## src/rtl/f_pc_reg.sv

```systemverilog
// -----------------------------------------------------------------------------
// f_pc_reg
//   Fetch-stage PC register plus the F/D pipeline register of a five-stage MIPS
//   pipeline with precise exceptions. The PC register drives the instruction
//   memory address directly. The fetched word is screened for AdEL, and then
//   latched into F/D with its PC, delay-slot flag and exception code.
//
//   Update priority on every rising edge, highest first:
//     reset low  -> PC and F/D return to their reset values
//     Req        -> jump to EXC_ENTRY and flush D (overrides stall and eret)
//     stall      -> PC and F/D hold (eret_D ignored)
//     eret_D     -> PC <= NPC_F and flush D (eret has no delay slot)
//     otherwise  -> PC <= NPC_F and capture the fetched entry
//
// Ports
//   clk           in   clock, rising edge
//   reset         in   synchronous reset, active low
//   NPC_F         in   next fetch PC from the next-PC selector
//   BD_F          in   instruction in F is a delay slot
//   stall         in   hazard-unit stall request
//   Req           in   exception/interrupt taken this cycle
//   eret_D        in   eret is in D this cycle
//   i_inst_rdata  in   instruction word at i_inst_addr (combinational IM)
//   i_inst_addr   out  current fetch PC
//   INSTR_D       out  F/D instruction
//   PC_D          out  F/D PC
//   BD_D          out  F/D delay-slot flag
//   EXC_D         out  F/D exception code (0 none, 4 AdEL)
// -----------------------------------------------------------------------------
module f_pc_reg #(
  parameter logic [31:0] PC_RESET  = 32'h0000_3000,
  parameter logic [31:0] EXC_ENTRY = 32'h0000_4180,
  parameter logic [31:0] IM_BASE   = 32'h0000_3000,
  parameter logic [31:0] IM_TOP    = 32'h0000_6FFC
) (
  input  logic        clk,
  input  logic        reset,
  input  logic [31:0] NPC_F,
  input  logic        BD_F,
  input  logic        stall,
  input  logic        Req,
  input  logic        eret_D,
  input  logic [31:0] i_inst_rdata,
  output logic [31:0] i_inst_addr,
  output logic [31:0] INSTR_D,
  output logic [31:0] PC_D,
  output logic        BD_D,
  output logic [4:0]  EXC_D
);

  localparam logic [4:0] EXC_NONE = 5'd0;
  localparam logic [4:0] EXC_ADEL = 5'd4;

  logic [31:0] pc_q,    pc_d;
  logic [31:0] instr_q, instr_d;
  logic [31:0] pc_fd_q, pc_fd_d;
  logic        bd_q,    bd_d;
  logic [4:0]  exc_q,   exc_d;

  logic        adel_f;
  logic [31:0] instr_f;
  logic [4:0]  exc_f;

  // Fetch-address check. Unsigned compares; out-of-range or misaligned PCs
  // are fetched as a nop and tagged AdEL so the fault is raised precisely.
  always_comb begin
    adel_f  = (pc_q[1:0] != 2'b00) | (pc_q < IM_BASE) | (pc_q > IM_TOP);
    instr_f = adel_f ? 32'h0 : i_inst_rdata;
    exc_f   = adel_f ? EXC_ADEL : EXC_NONE;
  end

  always_comb begin
    pc_d    = pc_q;
    instr_d = instr_q;
    pc_fd_d = pc_fd_q;
    bd_d    = bd_q;
    exc_d   = exc_q;
    if (Req) begin
      // Bubble keeps a meaningful PC so EPC of an empty slot stays correct.
      pc_d    = EXC_ENTRY;
      instr_d = 32'h0;
      pc_fd_d = EXC_ENTRY;
      bd_d    = 1'b0;
      exc_d   = EXC_NONE;
    end else if (stall) begin
      // hold everything
    end else if (eret_D) begin
      // The word fetched behind eret is discarded.
      pc_d    = NPC_F;
      instr_d = 32'h0;
      pc_fd_d = pc_q;
      bd_d    = 1'b0;
      exc_d   = EXC_NONE;
    end else begin
      pc_d    = NPC_F;
      instr_d = instr_f;
      pc_fd_d = pc_q;
      bd_d    = BD_F;
      exc_d   = exc_f;
    end
  end

  always_ff @(posedge clk) begin
    if (!reset) begin
      pc_q    <= PC_RESET;
      instr_q <= 32'h0;
      pc_fd_q <= PC_RESET;
      bd_q    <= 1'b0;
      exc_q   <= EXC_NONE;
    end else begin
      pc_q    <= pc_d;
      instr_q <= instr_d;
      pc_fd_q <= pc_fd_d;
      bd_q    <= bd_d;
      exc_q   <= exc_d;
    end
  end

  assign i_inst_addr = pc_q;
  assign INSTR_D     = instr_q;
  assign PC_D        = pc_fd_q;
  assign BD_D        = bd_q;
  assign EXC_D       = exc_q;

endmodule

```

## config.mk

```make
export PLATFORM = ihp-sg13g2
export DESIGN_NAME = f_pc_reg
export DESIGN_NICKNAME = d
export VERILOG_FILES = /design/src/rtl/f_pc_reg.sv
export SDC_FILE = /design/constraint.sdc
export NUM_CORES = 1
export LEC_CHECK = 0
export BUFFER_PORTS_ARGS = -buffer_cell sg13g2_buf_2
export CAP_MARGIN = 20
export CORE_ASPECT_RATIO = 1.4
export CORE_UTILIZATION = 25
export DETAILED_ROUTE_END_ITERATION = 8
export HOLD_SLACK_MARGIN = 0.1
export PLACE_DENSITY = 0.45
export SYNTH_ARGS = -nofsm -noshare
export SYNTH_HDL_FRONTEND = slang
export SYNTH_SLANG_ARGS = --single-unit
export TNS_END_PERCENT = 30
```

## constraint.sdc

```tcl
create_clock -name clk -period 1.9 [get_ports clk]
set_input_delay 0.285 -clock clk [delete_from_list [all_inputs] [get_ports clk]]
set_output_delay 0.285 -clock clk [all_outputs]
set_load 0.05 [all_outputs]
```

## ihp-sg13g2_excerpts/config.mk

```make
# Some lines of ihp-sg13g2/config.mk
# The design's config.mk overrides what is set with ?=.
export DONT_USE_CELLS += \
sg13g2_lgcp_1 \
sg13g2_sighold \
sg13g2_slgcp_1 \
sg13g2_dfrbp_2
export IO_PLACER_V ?= Metal2
export IO_PLACER_H ?= Metal3
export CORE_MARGIN ?= 17.5
export PLACE_DENSITY ?= 0.65
export MIN_ROUTING_LAYER    ?= Metal2
export MAX_ROUTING_LAYER    ?= Metal5
```

## ihp-sg13g2_excerpts/tech.lef

```lef
# Some lines of ihp-sg13g2/lef/sg13g2_tech.lef
LAYER Metal1
  TYPE ROUTING ;
  DIRECTION HORIZONTAL ;
  PITCH 0.42 ;
  WIDTH 0.16 ;
END Metal1
LAYER Metal2
  TYPE ROUTING ;
  DIRECTION VERTICAL ;
  PITCH 0.48 ;
  WIDTH 0.20 ;
END Metal2
LAYER Metal3
  TYPE ROUTING ;
  DIRECTION HORIZONTAL ;
  PITCH 0.42 ;
  WIDTH 0.20 ;
END Metal3
LAYER Metal4
  TYPE ROUTING ;
  DIRECTION VERTICAL ;
  PITCH 0.48 ;
  WIDTH 0.20 ;
END Metal4
LAYER Metal5
  TYPE ROUTING ;
  DIRECTION HORIZONTAL ;
  PITCH 0.42 ;
  WIDTH 0.20 ;
END Metal5
# Some lines of ihp-sg13g2/lef/sg13g2_stdcell.lef
SITE CoreSite
  CLASS CORE ;
  SIZE 0.48 BY 3.78 ;
END CoreSite
```

## ihp-sg13g2_excerpts/setRC.tcl

```tcl
# Some lines of ihp-sg13g2/setRC.tcl
# kohm/um and pF/um, for estimates until the routed wires are extracted.
set_layer_rc -layer Metal2 -resistance 2.53519E-03 -capacitance 1.69121E-04
set_layer_rc -layer Metal3 -resistance 1.54329E-03 -capacitance 1.82832E-04
set_layer_rc -layer Metal4 -resistance 6.31424E-04 -capacitance 1.66454E-04
set_layer_rc -layer Metal5 -resistance 6.84051E-04 -capacitance 8.57431E-05
set_wire_rc -signal -resistance 2.07259E-03 -capacitance 1.73072E-04
set_wire_rc -clock -resistance 2.48603E-03 -capacitance 1.44812E-04
```

## ihp-sg13g2_excerpts/cells.lib

```liberty
/* Parts of the Liberty data used for synthesis and timing (excerpt, values as in the source).
   Cells: for some kinds of gate, the type with the most instances after synthesis (run 1). It also
   covers part of the worst setup path after layout (run 1). Some of that path's arcs have their
   delay table, in full. The other tables are samples, cut to their first index points. Everything
   else is left out. */
/* ihp-sg13g2/lib/sg13g2_stdcell_typ_1p20V_25C.lib */
library (sg13g2_stdcell_typ_1p20V_25C) {
  delay_model : table_lookup;
  capacitive_load_unit (1,pf);
  leakage_power_unit : "1pW";
  time_unit : "1ns";
  voltage_unit : "1V";
  input_threshold_pct_fall : 50;
  input_threshold_pct_rise : 50;
  nom_temperature : 25;
  nom_voltage : 1.2;
  output_threshold_pct_fall : 50;
  output_threshold_pct_rise : 50;
  slew_lower_threshold_pct_fall : 20;
  slew_lower_threshold_pct_rise : 20;
  slew_upper_threshold_pct_fall : 80;
  slew_upper_threshold_pct_rise : 80;
  operating_conditions (sg13g2_stdcell_typ_1p20V_25C) {
    process : 1;
    temperature : 25;
    voltage : 1.2;
  }
  power_lut_template (POWER_7x7ds1) {
    variable_1 : input_transition_time;
    variable_2 : total_output_net_capacitance;
  }
  lu_table_template (TIMING_DELAY_7x7ds1) {
    variable_1 : input_net_transition;
    variable_2 : total_output_net_capacitance;
  }
  power_lut_template (passive_POWER_7x1ds1) {
    variable_1 : input_transition_time;
  }
  cell (sg13g2_a21oi_1) {
    area : 9.072;
    cell_leakage_power : 114.477;
    pin (Y) {
      direction : "output";
      function : "!((A1*A2)+B1)";
      max_capacitance : 0.3;
      internal_power () {
        related_pin : "B1";
        rise_power (POWER_7x7ds1) {
          index_1 ("0.0186, 0.0966");
          index_2 ("0.001, 0.0234");
          values ( \
            "0.00220478, 0.00264468", \
            "0.00214634, 0.00240001" \
          );
        }
      }
    }
    pin (A1) {
      direction : "input";
      capacitance : 0.00301392;
    }
    pin (A2) {
      direction : "input";
      capacitance : 0.00304949;
    }
    pin (B1) {
      direction : "input";
      capacitance : 0.00287829;
    }
  }
  cell (sg13g2_buf_1) {
    area : 7.2576;
    cell_leakage_power : 110.317;
    pin (X) {
      direction : "output";
      function : "A";
      max_capacitance : 0.3;
    }
    pin (A) {
      direction : "input";
      capacitance : 0.00226339;
    }
  }
  cell (sg13g2_dfrbpq_1) {
    area : 48.9888;
    cell_leakage_power : 510.516;
    pin (Q) {
      direction : "output";
      function : "IQ";
      max_capacitance : 0.3;
    }
    pin (CLK) {
      direction : "input";
      capacitance : 0.00276968;
      internal_power () {
        rise_power (passive_POWER_7x1ds1) {
          index_1 ("0.0186, 0.0966, 0.174");
          values ( \
            "0.0110468, 0.0106605, 0.0106869" \
          );
        }
      }
    }
    pin (D) {
      direction : "input";
      capacitance : 0.00141962;
    }
    pin (RESET_B) {
      direction : "input";
      capacitance : 0.00508666;
    }
    ff (IQ,IQN) {
      clear : "RESET_B'";
      clocked_on : "CLK";
      next_state : "D";
    }
  }
  cell (sg13g2_nand2_1) {
    area : 7.2576;
    cell_leakage_power : 81.2456;
    pin (Y) {
      direction : "output";
      function : "!(A*B)";
      max_capacitance : 0.3;
    }
    pin (A) {
      direction : "input";
      capacitance : 0.00288593;
    }
    pin (B) {
      direction : "input";
      capacitance : 0.00297812;
    }
  }
  cell (sg13g2_nand3b_1) {
    area : 12.7008;
    pin (Y) {
      direction : "output";
      function : "!(!A_N*B*C)";
      max_capacitance : 0.3;
      timing () {
        related_pin : "C";
        timing_sense : negative_unate;
        timing_type : combinational;
        cell_fall (TIMING_DELAY_7x7ds1) {
          index_1 ("0.0186, 0.0966, 0.174, 0.3294, 0.6408, 1.263, 2.5074");
          index_2 ("0.001, 0.0234, 0.039, 0.0648, 0.108, 0.18, 0.3");
          values ( \
            "0.0602347, 0.196311, 0.289526, 0.443685, 0.701302, 1.13078, 1.84671", \
            "0.0852217, 0.226951, 0.320666, 0.475036, 0.733121, 1.16292, 1.87931", \
            "0.10193, 0.253028, 0.347963, 0.502714, 0.761096, 1.19073, 1.90678", \
            "0.125252, 0.297875, 0.3982, 0.556315, 0.81563, 1.24579, 1.96327", \
            "0.156048, 0.372453, 0.48493, 0.655241, 0.923731, 1.35708, 2.07363", \
            "0.194118, 0.488339, 0.623842, 0.820704, 1.115, 1.57035, 2.29791", \
            "0.252543, 0.653643, 0.835225, 1.07949, 1.42691, 1.93549, 2.71271" \
          );
        }
      }
    }
    pin (A_N) {
      direction : "input";
      capacitance : 0.00222256;
    }
    pin (B) {
      direction : "input";
      capacitance : 0.00297309;
    }
    pin (C) {
      direction : "input";
      capacitance : 0.00298984;
    }
  }
  cell (sg13g2_o21ai_1) {
    area : 9.072;
    cell_leakage_power : 126.64;
    pin (Y) {
      direction : "output";
      function : "!((A1+A2)*B1)";
      max_capacitance : 0.3;
      timing () {
        related_pin : "A2";
        timing_sense : negative_unate;
        timing_type : combinational;
        cell_rise (TIMING_DELAY_7x7ds1) {
          index_1 ("0.0186, 0.0966, 0.174, 0.3294, 0.6408, 1.263, 2.5074");
          index_2 ("0.001, 0.0234, 0.039, 0.0648, 0.108, 0.18, 0.3");
          values ( \
            "0.0584838, 0.216364, 0.323736, 0.501108, 0.797254, 1.29094, 2.11355", \
            "0.0878974, 0.251992, 0.359716, 0.537206, 0.834034, 1.32767, 2.1505", \
            "0.108542, 0.286795, 0.394957, 0.572486, 0.869307, 1.3633, 2.186", \
            "0.138326, 0.351492, 0.466028, 0.646014, 0.942668, 1.43697, 2.25916", \
            "0.182284, 0.454787, 0.590403, 0.787454, 1.09313, 1.58775, 2.4096", \
            "0.246029, 0.602823, 0.773941, 1.01491, 1.36082, 1.8818, 2.7062", \
            "0.341258, 0.812032, 1.03885, 1.34698, 1.78162, 2.39048, 3.28783" \
          );
        }
      }
    }
    pin (A1) {
      direction : "input";
      capacitance : 0.00337155;
    }
    pin (A2) {
      direction : "input";
      capacitance : 0.0033406;
    }
    pin (B1) {
      direction : "input";
      capacitance : 0.00320963;
    }
  }
}
```

# Cells and area after synthesis (run 1), for the excerpt's cell types
[synth_cell_usage]
columns = ["cell", "count", "area_um2"]
rows = [
  ["dfrbpq_1", 98, 4800.9],
  ["a21oi_1", 58, 526.2],
  ["nand2_1", 57, 413.7],
  ["o21ai_1", 43, 390.1],
  ["buf_1", 35, 254.0],
  ["nand3b_1", 32, 406.4],
  ["types not in the excerpt (17)", 130, 1391.6],
  ["all cells", 453, 8182.9],
]

# Cell delays on the worst setup path of the routed design (run 1)
# Loads are pin plus wire capacitance. Wire resistance can move a delay away from a plain table lookup.
[layout_launch]
path_kind = "in2reg"
input_arrival_ns = 0.2850
[layout_arcs]
columns = ["cell", "pins", "edges", "wire_delay_in_ns", "in_slew_ns", "output_load_pF", "arc_delay_ns"]
rows = [
  ["dlygate4sd3_1", "A->X", "rise->rise", 0.0000, 0.0000, 0.0042, 0.3463],
  ["buf_2", "A->X", "rise->rise", 0.0000, 0.0386, 0.0243, 0.1013],
  ["nor2b_1", "B_N->Y", "rise->rise", 0.0002, 0.0593, 0.0051, 0.1135],
  ["buf_4", "A->X", "rise->rise", 0.0001, 0.0657, 0.0448, 0.1318],
  ["buf_1", "A->X", "rise->rise", 0.0011, 0.0605, 0.0338, 0.1621],
  ["buf_1", "A->X", "rise->rise", 0.0009, 0.1434, 0.0312, 0.1838],
  ["nand3b_1", "C->Y", "rise->fall", 0.0002, 0.1331, 0.0044, 0.1156],
  ["o21ai_1", "A2->Y", "fall->rise", 0.0000, 0.0698, 0.0033, 0.0941],
]
[layout_path_end]
arrival_ns = 1.5362
required_ns = 2.0727
setup_slack_ns = 0.5365

==> impl_metrics.yaml, run 1 <==
outcome:
  status: "finished, violations left"
  violations: "max-fanout violations"
routing:
  top_layer_used: "Metal4"
  antenna_left: 0
  drt-total-wl_mm: 20.2
  drt_pass1_iterations: 4
  vias: 3813
  drt_iter0_drc: 178
  drc: 0
  wl_metal4_um: 44
  wl_per_cell_um: 26.2
  wl_metal2_mm: 10.7
  metal3_length_mm: 9.48
  via_per_inst: 4.95
power:
  ir_drop_uv: 15700
  total_leakage_power_nw: 1360
  fin_total_pwr_mw: 5.17
  p_per_area_nw_per_um2: 458
sta:
  max_freq_mhz: 733
  fin_crit_sh: 0.718
  drv_fanout: 1
  tightestPinTransition_ns: 0.276
  drv_slew: 0
  period_minus_slack_ns: 1.36
  skew_ns: 0.0107
  finalHoldViolations: 0
  finalSetupTns_ns: 0
  relSlewSlack: 0.890
  setup-violations-final: 0
  rsz0062_at_grt: "no"
global_routing:
  grt_overflow_total: 0
  grt_use_total: 0.0592
  grt_max_degree: 17
  antenna_found_initial: 0
  grt_pass1_wl_mm: 30.2
  grt_pass1_vias: 4129
clocking:
  clock_path_buffers: 2
  clk_latency_ns: 0.31
  cts_resized: 0
  clk_pin_slew_ns: 0.03
  cts_hold_buf: 0
  cts_buffers: 17
  cts_setup_buffers: 0
  cts_tree: "done"
  cts_sinks: 98
  cts-root-buf: "buf_8"
  htree_levels: 4
final_layout:
  diodes: 0
  area_delta_synth_final_pct: 37.9
  drive_gt1_frac: 0.250
  fin_util: 0.349
  nets: 829
floorplanning:
  die_area_um2: 46800
  start_util: 0.253
  die_w_um: 188
  coreArea_um2: 32300
  n_tap_cell: 0
  ios: 172
  num_rows: 56
  die_y_um: 249
logic_synthesis:
  ys_warn_count: 1
  synth_cell_types: 23
  synth-seq-area-share: 0.587
  avgSynthCellArea_um2: 18.1
  synthCells: 453
  synthesis.area_um2: 8180
  yosys_register_bits: 98
  yosys_most_used_dff: "dfrbpq_1"
critical_path:
  arrival_ns: 1.54
  path_class: "in2reg"
  required_ns: 2.07
  critPathLaunchType: "input pin"
  critical_path.max_fanout: 8
  worstSetupEndpointType: "register"
hold_path:
  hold_path_class: "in2reg"
placement:
  hpwl_mm: 16.5
  io_buffers: 167
  gp_congestion: 0.577
flow_run:
  drv_cap: 0
==> cell type report <==
class                      instances  area [µm²]
multi-input combinational        303        2880
clock buffer                      17         749
inverter                           6        32.7
sequential                        98        4800
fill                            2159       21000
clock inverter                    14        76.2
tie                              102         740
timing repair buffer             231        2010
==> through the flow <==
step,area [µm²],worst slack (ns),hold WS [ns],std cells
2_1_floorplan,8910,0.802,0.398,553
3_3_place_gp,10400,0.528,0.285,739
3_5_place_dp,10400,0.517,0.286,739
4_1_cts,11300,0.521,0.120,770
5_1_grt,11300,0.404,0.109,771
6_report,11300,0.536,0.156,771
==> path summary, 6_finish.rpt <==
path / endpoint / slack (ns) / start / cells past startpoint
min reg2reg: INSTR_D[31] / 0.29 / INSTR_D[31] / 2
max reg2reg: INSTR_D[22] / 0.55 / i_inst_addr[28] / 6
max: INSTR_D[27] / 0.54 / reset / 8
min: INSTR_D[5] / 0.16 / i_inst_rdata[5] / 3
==> worst max-delay path: stages <==
cell and delay [ns]:
dlygate4sd3_1 0.35, buf_2 0.10, nor2b_1 0.11, buf_4 0.13, buf_1 0.16, buf_1 0.18, nand3b_1 0.12, o21ai_1 0.09
==> power breakdown <==
part / internal, mW / switching (mW) / total (mW)
Combinational: 0.141 / 0.230 / 0.371
Clock: 1.28 / 0.655 / 1.94
Sequential: 2.84 / 0.0224 / 2.86
==> metal layers <==
metal / GRT usage / vias to the layer above
Metal1: - / 2130
Metal2: 0.144 / 1671
Metal3: 0.0980 / 12
Metal4: 0 / 0
Metal5: 0 / -
==> sequential cells by signal, summed over array words and instances, names as in the netlist <==
name	cells
PC_D	32
EXC_D	1
INSTR_D	32
i_inst_addr	32
BD_D	1
==> kinds of logic after synthesis <==
kind of cell              count (synthesis)  synth area share
other                                     2           0.00177
AOI/OAI and AO/OA                       102             0.113
buffers and inverters                    50            0.0601
DFF                                      98             0.587
and+or+nand+nor                         194             0.223
muxes                                     6            0.0133
xor gates and xnor gates                  1           0.00177
==> synthesized netlist by cell type (2+ instances only) <==
library cell,n,area share
nor4_2,4,0.011
nand2b_1,55,0.061
buf_1,35,0.031
nor2_1,2,0.0018
o21ai_1,43,0.048
dfrbpq_1,98,0.59
nand2_1,57,0.051
a21oi_1,58,0.064
buf_16,3,0.017
nor3_1,2,0.0022
mux2_1,6,0.013
nor2b_1,5,0.0055
nand3_1,35,0.039
nand3b_1,32,0.050
buf_2,5,0.0055
inv_1,6,0.0040
==> cells in the final DEF (no fill, tap or decap), types with 4 or more instances in the layout <==
| cell type | n |
|---|---|
| tielo | 4 |
| a21oi_1 | 58 |
| nand3b_1 | 32 |
| nand3_1 | 35 |
| buf_2 | 170 |
| dfrbpq_1 | 98 |
| nor2b_1 | 5 |
| tiehi | 98 |
| nand2_1 | 57 |
| nand2b_1 | 55 |
| buf_1 | 58 |
| mux2_1 | 6 |
| buf_16 | 16 |
| o21ai_1 | 43 |
| nor4_2 | 4 |
| inv_1 | 20 |
(Power assumes the default switching activity.)
==> run 2, diff against run 1 <==
- PLACE_DENSITY: 0.45 -> 0.47
- clock period: 1.9 -> 1.1 ns (I/O delays scaled with it)
==> run 2 against run 1 <==
Effect of this change: the flow finishes with violations (max-fanout violations, negative setup slack); critical path depth is the same; non-clock buffer count rose by 88; register-to-register slack got worse by 0.54 ns; clock skew is 0.0065 ns lower; hold slack worse by 0.034 ns; critical endpoint is now INSTR_D[9]; largest power group unchanged; highest routed layer unchanged.
==> impl_metrics.yaml, run 2 (synthesis results as in run 1) <==
outcome:
  status: "finished, violations left"
  violations: "max-fanout violations, negative setup slack"
power:
  p_switching_mw: 1.61
  internal-power_mw: 7.52
  combPwrFrac: 0.092
  pwr-share-clk: 0.368
  ir_drop_uv: 12600
  swShare: 0.176
  total_leakage_power_nw: 1310
  p_per_area_nw_per_um2: 721
  p_seq_frac: 0.540
clocking:
  cts_sinks: 98
  cts_tree: "done"
  cts_setup_buffers: 0
  clock_path_buffers: 2
  cts_buffers: 17
  clk_pin_slew_ns: 0.03
  cts-root-buf: "buf_8"
  clk_latency_ns: 0.30
  htree_levels: 4
final_layout:
  final_common_cell: "buf_2"
  fin_util: 0.392
  final_cell_mix: "buf_2 (179), tiehi (98), dfrbpq_1 (97)"
  drive_gt1_frac: 0.251
  fillers: 2019
  diodes: 0
  nets: 917
  area_delta_synth_final_pct: 54.8
sta:
  setup-violations-final: 1
  relSlewSlack: 0.914
  max_freq_mhz: 902
  finalSetupTns_ns: -0.00817
  fin_crit_sh: 1.01
  drv_slew: 0
  layout_setup_ws_ns: -0.00817
  skew_ns: 0.00423
  tightestPinTransition_ns: 0.217
  rsz0062_at_grt: "yes"
  finalHoldViolations: 0
  period_minus_slack_ns: 1.11
  drv_fanout: 1
routing:
  vias: 4156
  via_per_inst: 4.84
  drc: 0
  metal3_length_mm: 9.69
  drt-total-wl_mm: 20.9
  wl_per_cell_um: 24.3
  drt_pass1_iterations: 4
  wl_metal2_mm: 11.1
  antenna_left: 0
  top_layer_used: "Metal4"
  drt_iter0_drc: 146
  wl_metal4_um: 34
global_routing:
  grt_max_degree: 17
  grt_use_total: 0.0610
  antenna_found_initial: 0
  grt_pass1_wl_mm: 31.7
  grt_pass1_vias: 4524
  grt_overflow_total: 0
critical_path:
  critPathTopFamily: "buffers and inverters"
  path_cells: "dlygate4sd3_1 > buf_2 > nor4_2 > nand3_1 > or3_1 > buf_8 > buf_4 > o21ai_1"
  worstSetupEndpointType: "register"
  path_class: "in2reg"
  critPathMaxStageDelay_ns: 0.36
  critical_path.max_fanout: 7
  crit_buf_inv: 4
  arrival_ns: 1.27
  required_ns: 1.26
  cpMaxStageDelayCell: "dlygate4sd3_1"
  critPathLaunchType: "input pin"
floorplanning:
  start_util: 0.253
  n_tap_cell: 0
  num_rows: 56
  die_area_um2: 46800
  die_w_um: 188
  die_y_um: 249
  coreArea_um2: 32300
  ios: 172
placement:
  hpwl_mm: 16.7
  io_buffers: 167
  gp_congestion: 0.577
flow_run:
  drv_cap: 0
hold_path:
  hold_path_class: "in2reg"
[run 2: cell count changes in the layout (fill, tap and decap cells not counted)]
cell,before,now
dlygate4sd3_1,1,63
buf_2,170,179
buf_8,1,9
buf_1,58,63
buf_4,2,6
dfrbpq_1,98,97
dfrbpq_2,0,1
nand2_1,57,56
nand2_2,0,1
[run 2: worst min-delay path, stage by stage]
cell and delay [ns]:
buf_2 0.06, nor2b_1 0.07, a21oi_1 0.05, o21ai_1 0.05
[run 2: metal layers]
| layer | global-route usage | up-vias |
|---|---|---|
| Metal4 | 0 | 0 |
| Metal3 | 0.0987 | 12 |
| Metal5 | 0 | - |
| Metal1 | - | 2310 |
| Metal2 | 0.151 | 1834 |
[run 2: area by class of cell]
cell class	count	area (µm²)	area share
flip-flops and latches	98	4800	0.379
inverters	6	32.7	0.00258
multi-input cells	303	2880	0.227
tie cells	102	740	0.0584
clock inverters	14	76.2	0.00602
repair buffers	319	3390	0.267
clock buffers	17	749	0.0592
[run 2: power groups by stage]
stage               combinational [mW]  clock, mW  sequential [mW]
floorplan                        0.317          0             5.09
global placement                 0.692          0             4.97
detailed placement               0.695          0             4.97
CTS                              0.838       3.47             4.93
global route                     0.911       3.62             4.93
finish                           0.840       3.36             4.93
[run 2: final timing paths]
path                                       from         endpoint  slack [ns]  depth (start not counted)
worst min-delay path                  NPC_F[12]  i_inst_addr[12]        0.12                          4
worst max-delay path                     eret_D       INSTR_D[9]      -0.008                          8
worst max register to register  i_inst_addr[20]       INSTR_D[9]        0.01                          6
worst min register to register      INSTR_D[12]      INSTR_D[12]        0.29                          2
[run 2: repair_timing]
item,CTS,global route
pin swaps,3,17
hold buffers,63,0
gates resized for setup,2,3
setup endpoints to repair,1,30
hold endpoints to repair,63,0
[run 2: per-stage QoR]
| step | setup WS (ns) | cell area [µm²] | hold slack [ns] | cells | power (mW) |
|---|---|---|---|---|---|
| after floorplan | 0.00151 | 8910 | 0.278 | 553 | 5.41 |
| after global placement | 0.0230 | 10800 | 0.284 | 764 | 5.67 |
| after detailed placement | -0.0547 | 10800 | 0.286 | 765 | 5.67 |
| after CTS | 0.000809 | 12700 | 0.107 | 859 | 9.23 |
| after global routing | -0.0829 | 12700 | 0.102 | 859 | 9.46 |
| final | -0.00817 | 12700 | 0.123 | 859 | 9.13 |
==> run 3, diff against run 2 <==
--- a/config.mk
+++ b/config.mk
@@ -13,4 +13,5 @@
 export HOLD_SLACK_MARGIN = 0.1
 export PLACE_DENSITY = 0.47
+export SKIP_LAST_GASP = 1
 export SYNTH_ARGS = -nofsm -noshare
 export SYNTH_HDL_FRONTEND = slang
==> constraint.sdc (replaced) <==
create_clock -name clk -period 1.1 [get_ports clk]
set_input_delay 0 -clock clk [delete_from_list [all_inputs] [get_ports clk]]
set_output_delay 0 -clock clk [all_outputs]
set_load 0.05 [all_outputs]
==> run 3 against run 2 <==
Effect of this change: the flow finishes with violations (max-fanout violations); clock power is essentially flat; die area is the same; hold slack lost 0.030 ns; via count grew 1.1%; critical path depth shrank 2.
==> impl_metrics.yaml, run 3 (synthesis results as in run 1) <==
floorplanning:
  start_util: 0.253
  coreArea_um2: 32300
  die_w_um: 188
  ios: 172
  die_y_um: 249
  die_area_um2: 46800
  num_rows: 56
  n_tap_cell: 0
placement:
  pre_cts_ws_ns: -0.0418
  place_inst: 759
  hpwl_mm: 16.7
  gp_congestion: 0.578
  postPlaceCellArea_um2: 10700
  io_buffers: 167
routing:
  antenna_left: 0
  via_per_inst: 4.85
  drt_iter0_drc: 165
  drc: 0
  drt_pass1_iterations: 4
  wl_per_cell_um: 24.5
  drt-total-wl_mm: 21.2
  vias: 4200
sta:
  period_minus_slack_ns: 1.09
  setup-violations-final: 0
  drv_fanout: 1
  layout_setup_ws_ns: 0.00770
  drv_slew: 0
  fin_crit_sh: 0.993
  tightestPinTransition_ns: 0.191
  skew_ns: 0.00253
  relSlewSlack: 0.924
  finalHoldViolations: 0
  rsz0062_at_grt: "yes"
  max_freq_mhz: 915
final_layout:
  drive_gt1_frac: 0.245
  nets: 924
  final_common_cell: "buf_2"
  diodes: 0
  area_delta_synth_final_pct: 57.3
  final_cell_mix: "buf_2 (175), tiehi (98), dfrbpq_1 (97)"
  fin_cells: 866
  final_cell_area_um2: 12900
clocking:
  cts_buffers: 17
  cts_sinks: 98
  clk_pin_slew_ns: 0.03
  cts-root-buf: "buf_8"
  clk_latency_ns: 0.30
  clock_path_buffers: 2
  cts_tree: "done"
  htree_levels: 4
critical_path:
  critical_path.max_fanout: 7
  path_cells: "nor4_2 > nand3_1 > or3_2 > buf_8 > buf_16 > o21ai_1"
  arrival_ns: 1.25
  critPathMaxStageDelay_ns: 0.22
  path_class: "reg2reg"
  cpMaxStageDelayCell: "or3_2"
  worstSetupEndpointType: "register"
  r2r_setup_slack_ns: 0.008
  critPathLaunchType: "register"
  reg2reg_depth: 6
  required_ns: 1.26
hold_path:
  whs_path_depth: 4
  hold_path_class: "in2reg"
outcome:
  violations: "max-fanout violations"
  status: "finished, violations left"
global_routing:
  grt_overflow_total: 0
  grt_max_degree: 17
  grt_pass1_vias: 4601
  antenna_found_initial: 0
  grt_use_total: 0.0615
  grt_pass1_wl_mm: 32.4
power:
  total_leakage_power_nw: 1290
  p_per_area_nw_per_um2: 712
  ir_drop_uv: 10000
flow_run:
  drv_cap: 0
## run 3: changes by cell type in the layout (fill, tap and decap cells not counted), sizes merged
| cell | delta |
|---|---|
| dlygate4sd3 | +9 |
| buf | -3 |
| dlygate4sd2 | +1 |
## run 3: power by group
group          internal (mW)  switching, mW  total, mW
sequential              4.90         0.0273       4.93
clock                   2.21           1.13       3.35
combinational          0.436          0.445      0.881
total                   7.55           1.60       9.16
## run 3: worst paths after layout
kind	start	endpoint
max	i_inst_addr[20]	INSTR_D[4]
max reg2reg	i_inst_addr[20]	INSTR_D[4]
min reg2reg	INSTR_D[26]	INSTR_D[26]
min	stall	INSTR_D[24]
## run 3: routing by layer
metal / part of all wire / GRT usage / routed length (µm) / up-vias
Metal5: 0 / 0 / 0 / -
Metal4: 0.0042 / 0 / 89 / 0
Metal1: - / - / - / 2318
Metal2: 0.53 / 0.149 / 11300 / 1857
Metal3: 0.47 / 0.102 / 9880 / 25
## run 3: layout make-up
class | count | area, µm²
tie cells | 102 | 740
inverters | 6 | 32.7
clock inverters | 14 | 76.2
clock buffers | 17 | 749
multi-input cells | 303 | 2890
fillers | 2055 | 19400
repair buffers | 326 | 3570
flip-flops and latches | 98 | 4800
## run 3: what timing repair did
action | CTS | global route
resized for setup | 1 | 10
hold buffers | 73 | 0
endpoints found under the hold margin | 75 | 0
setup buffers | 2 | 2
pin swaps | 3 | 14
endpoints found under the setup margin | 25 | 33
## run 3: through the flow
stage                     hold WS, ns  TNS (ns)   util  power, mW
after floorplan                 0.113         0      -       5.41
after global placement          0.157    -0.556  0.332       5.66
after detailed placement        0.161    -0.485  0.332       5.66
after CTS                       0.104   -0.0451  0.395       9.25
after global routing            0.121     -1.76  0.398       9.47
final                          0.0925         0  0.398       9.16
## run 3: critical path, delay by kind of cell, from the launching register on
kind | cells | cell delay, ns
AO/OA/AOI/OAI | 1 | 0.09
buffers and inverters | 2 | 0.19
AND/OR/NAND/NOR | 3 | 0.50
flip-flops | 1 | 0.18
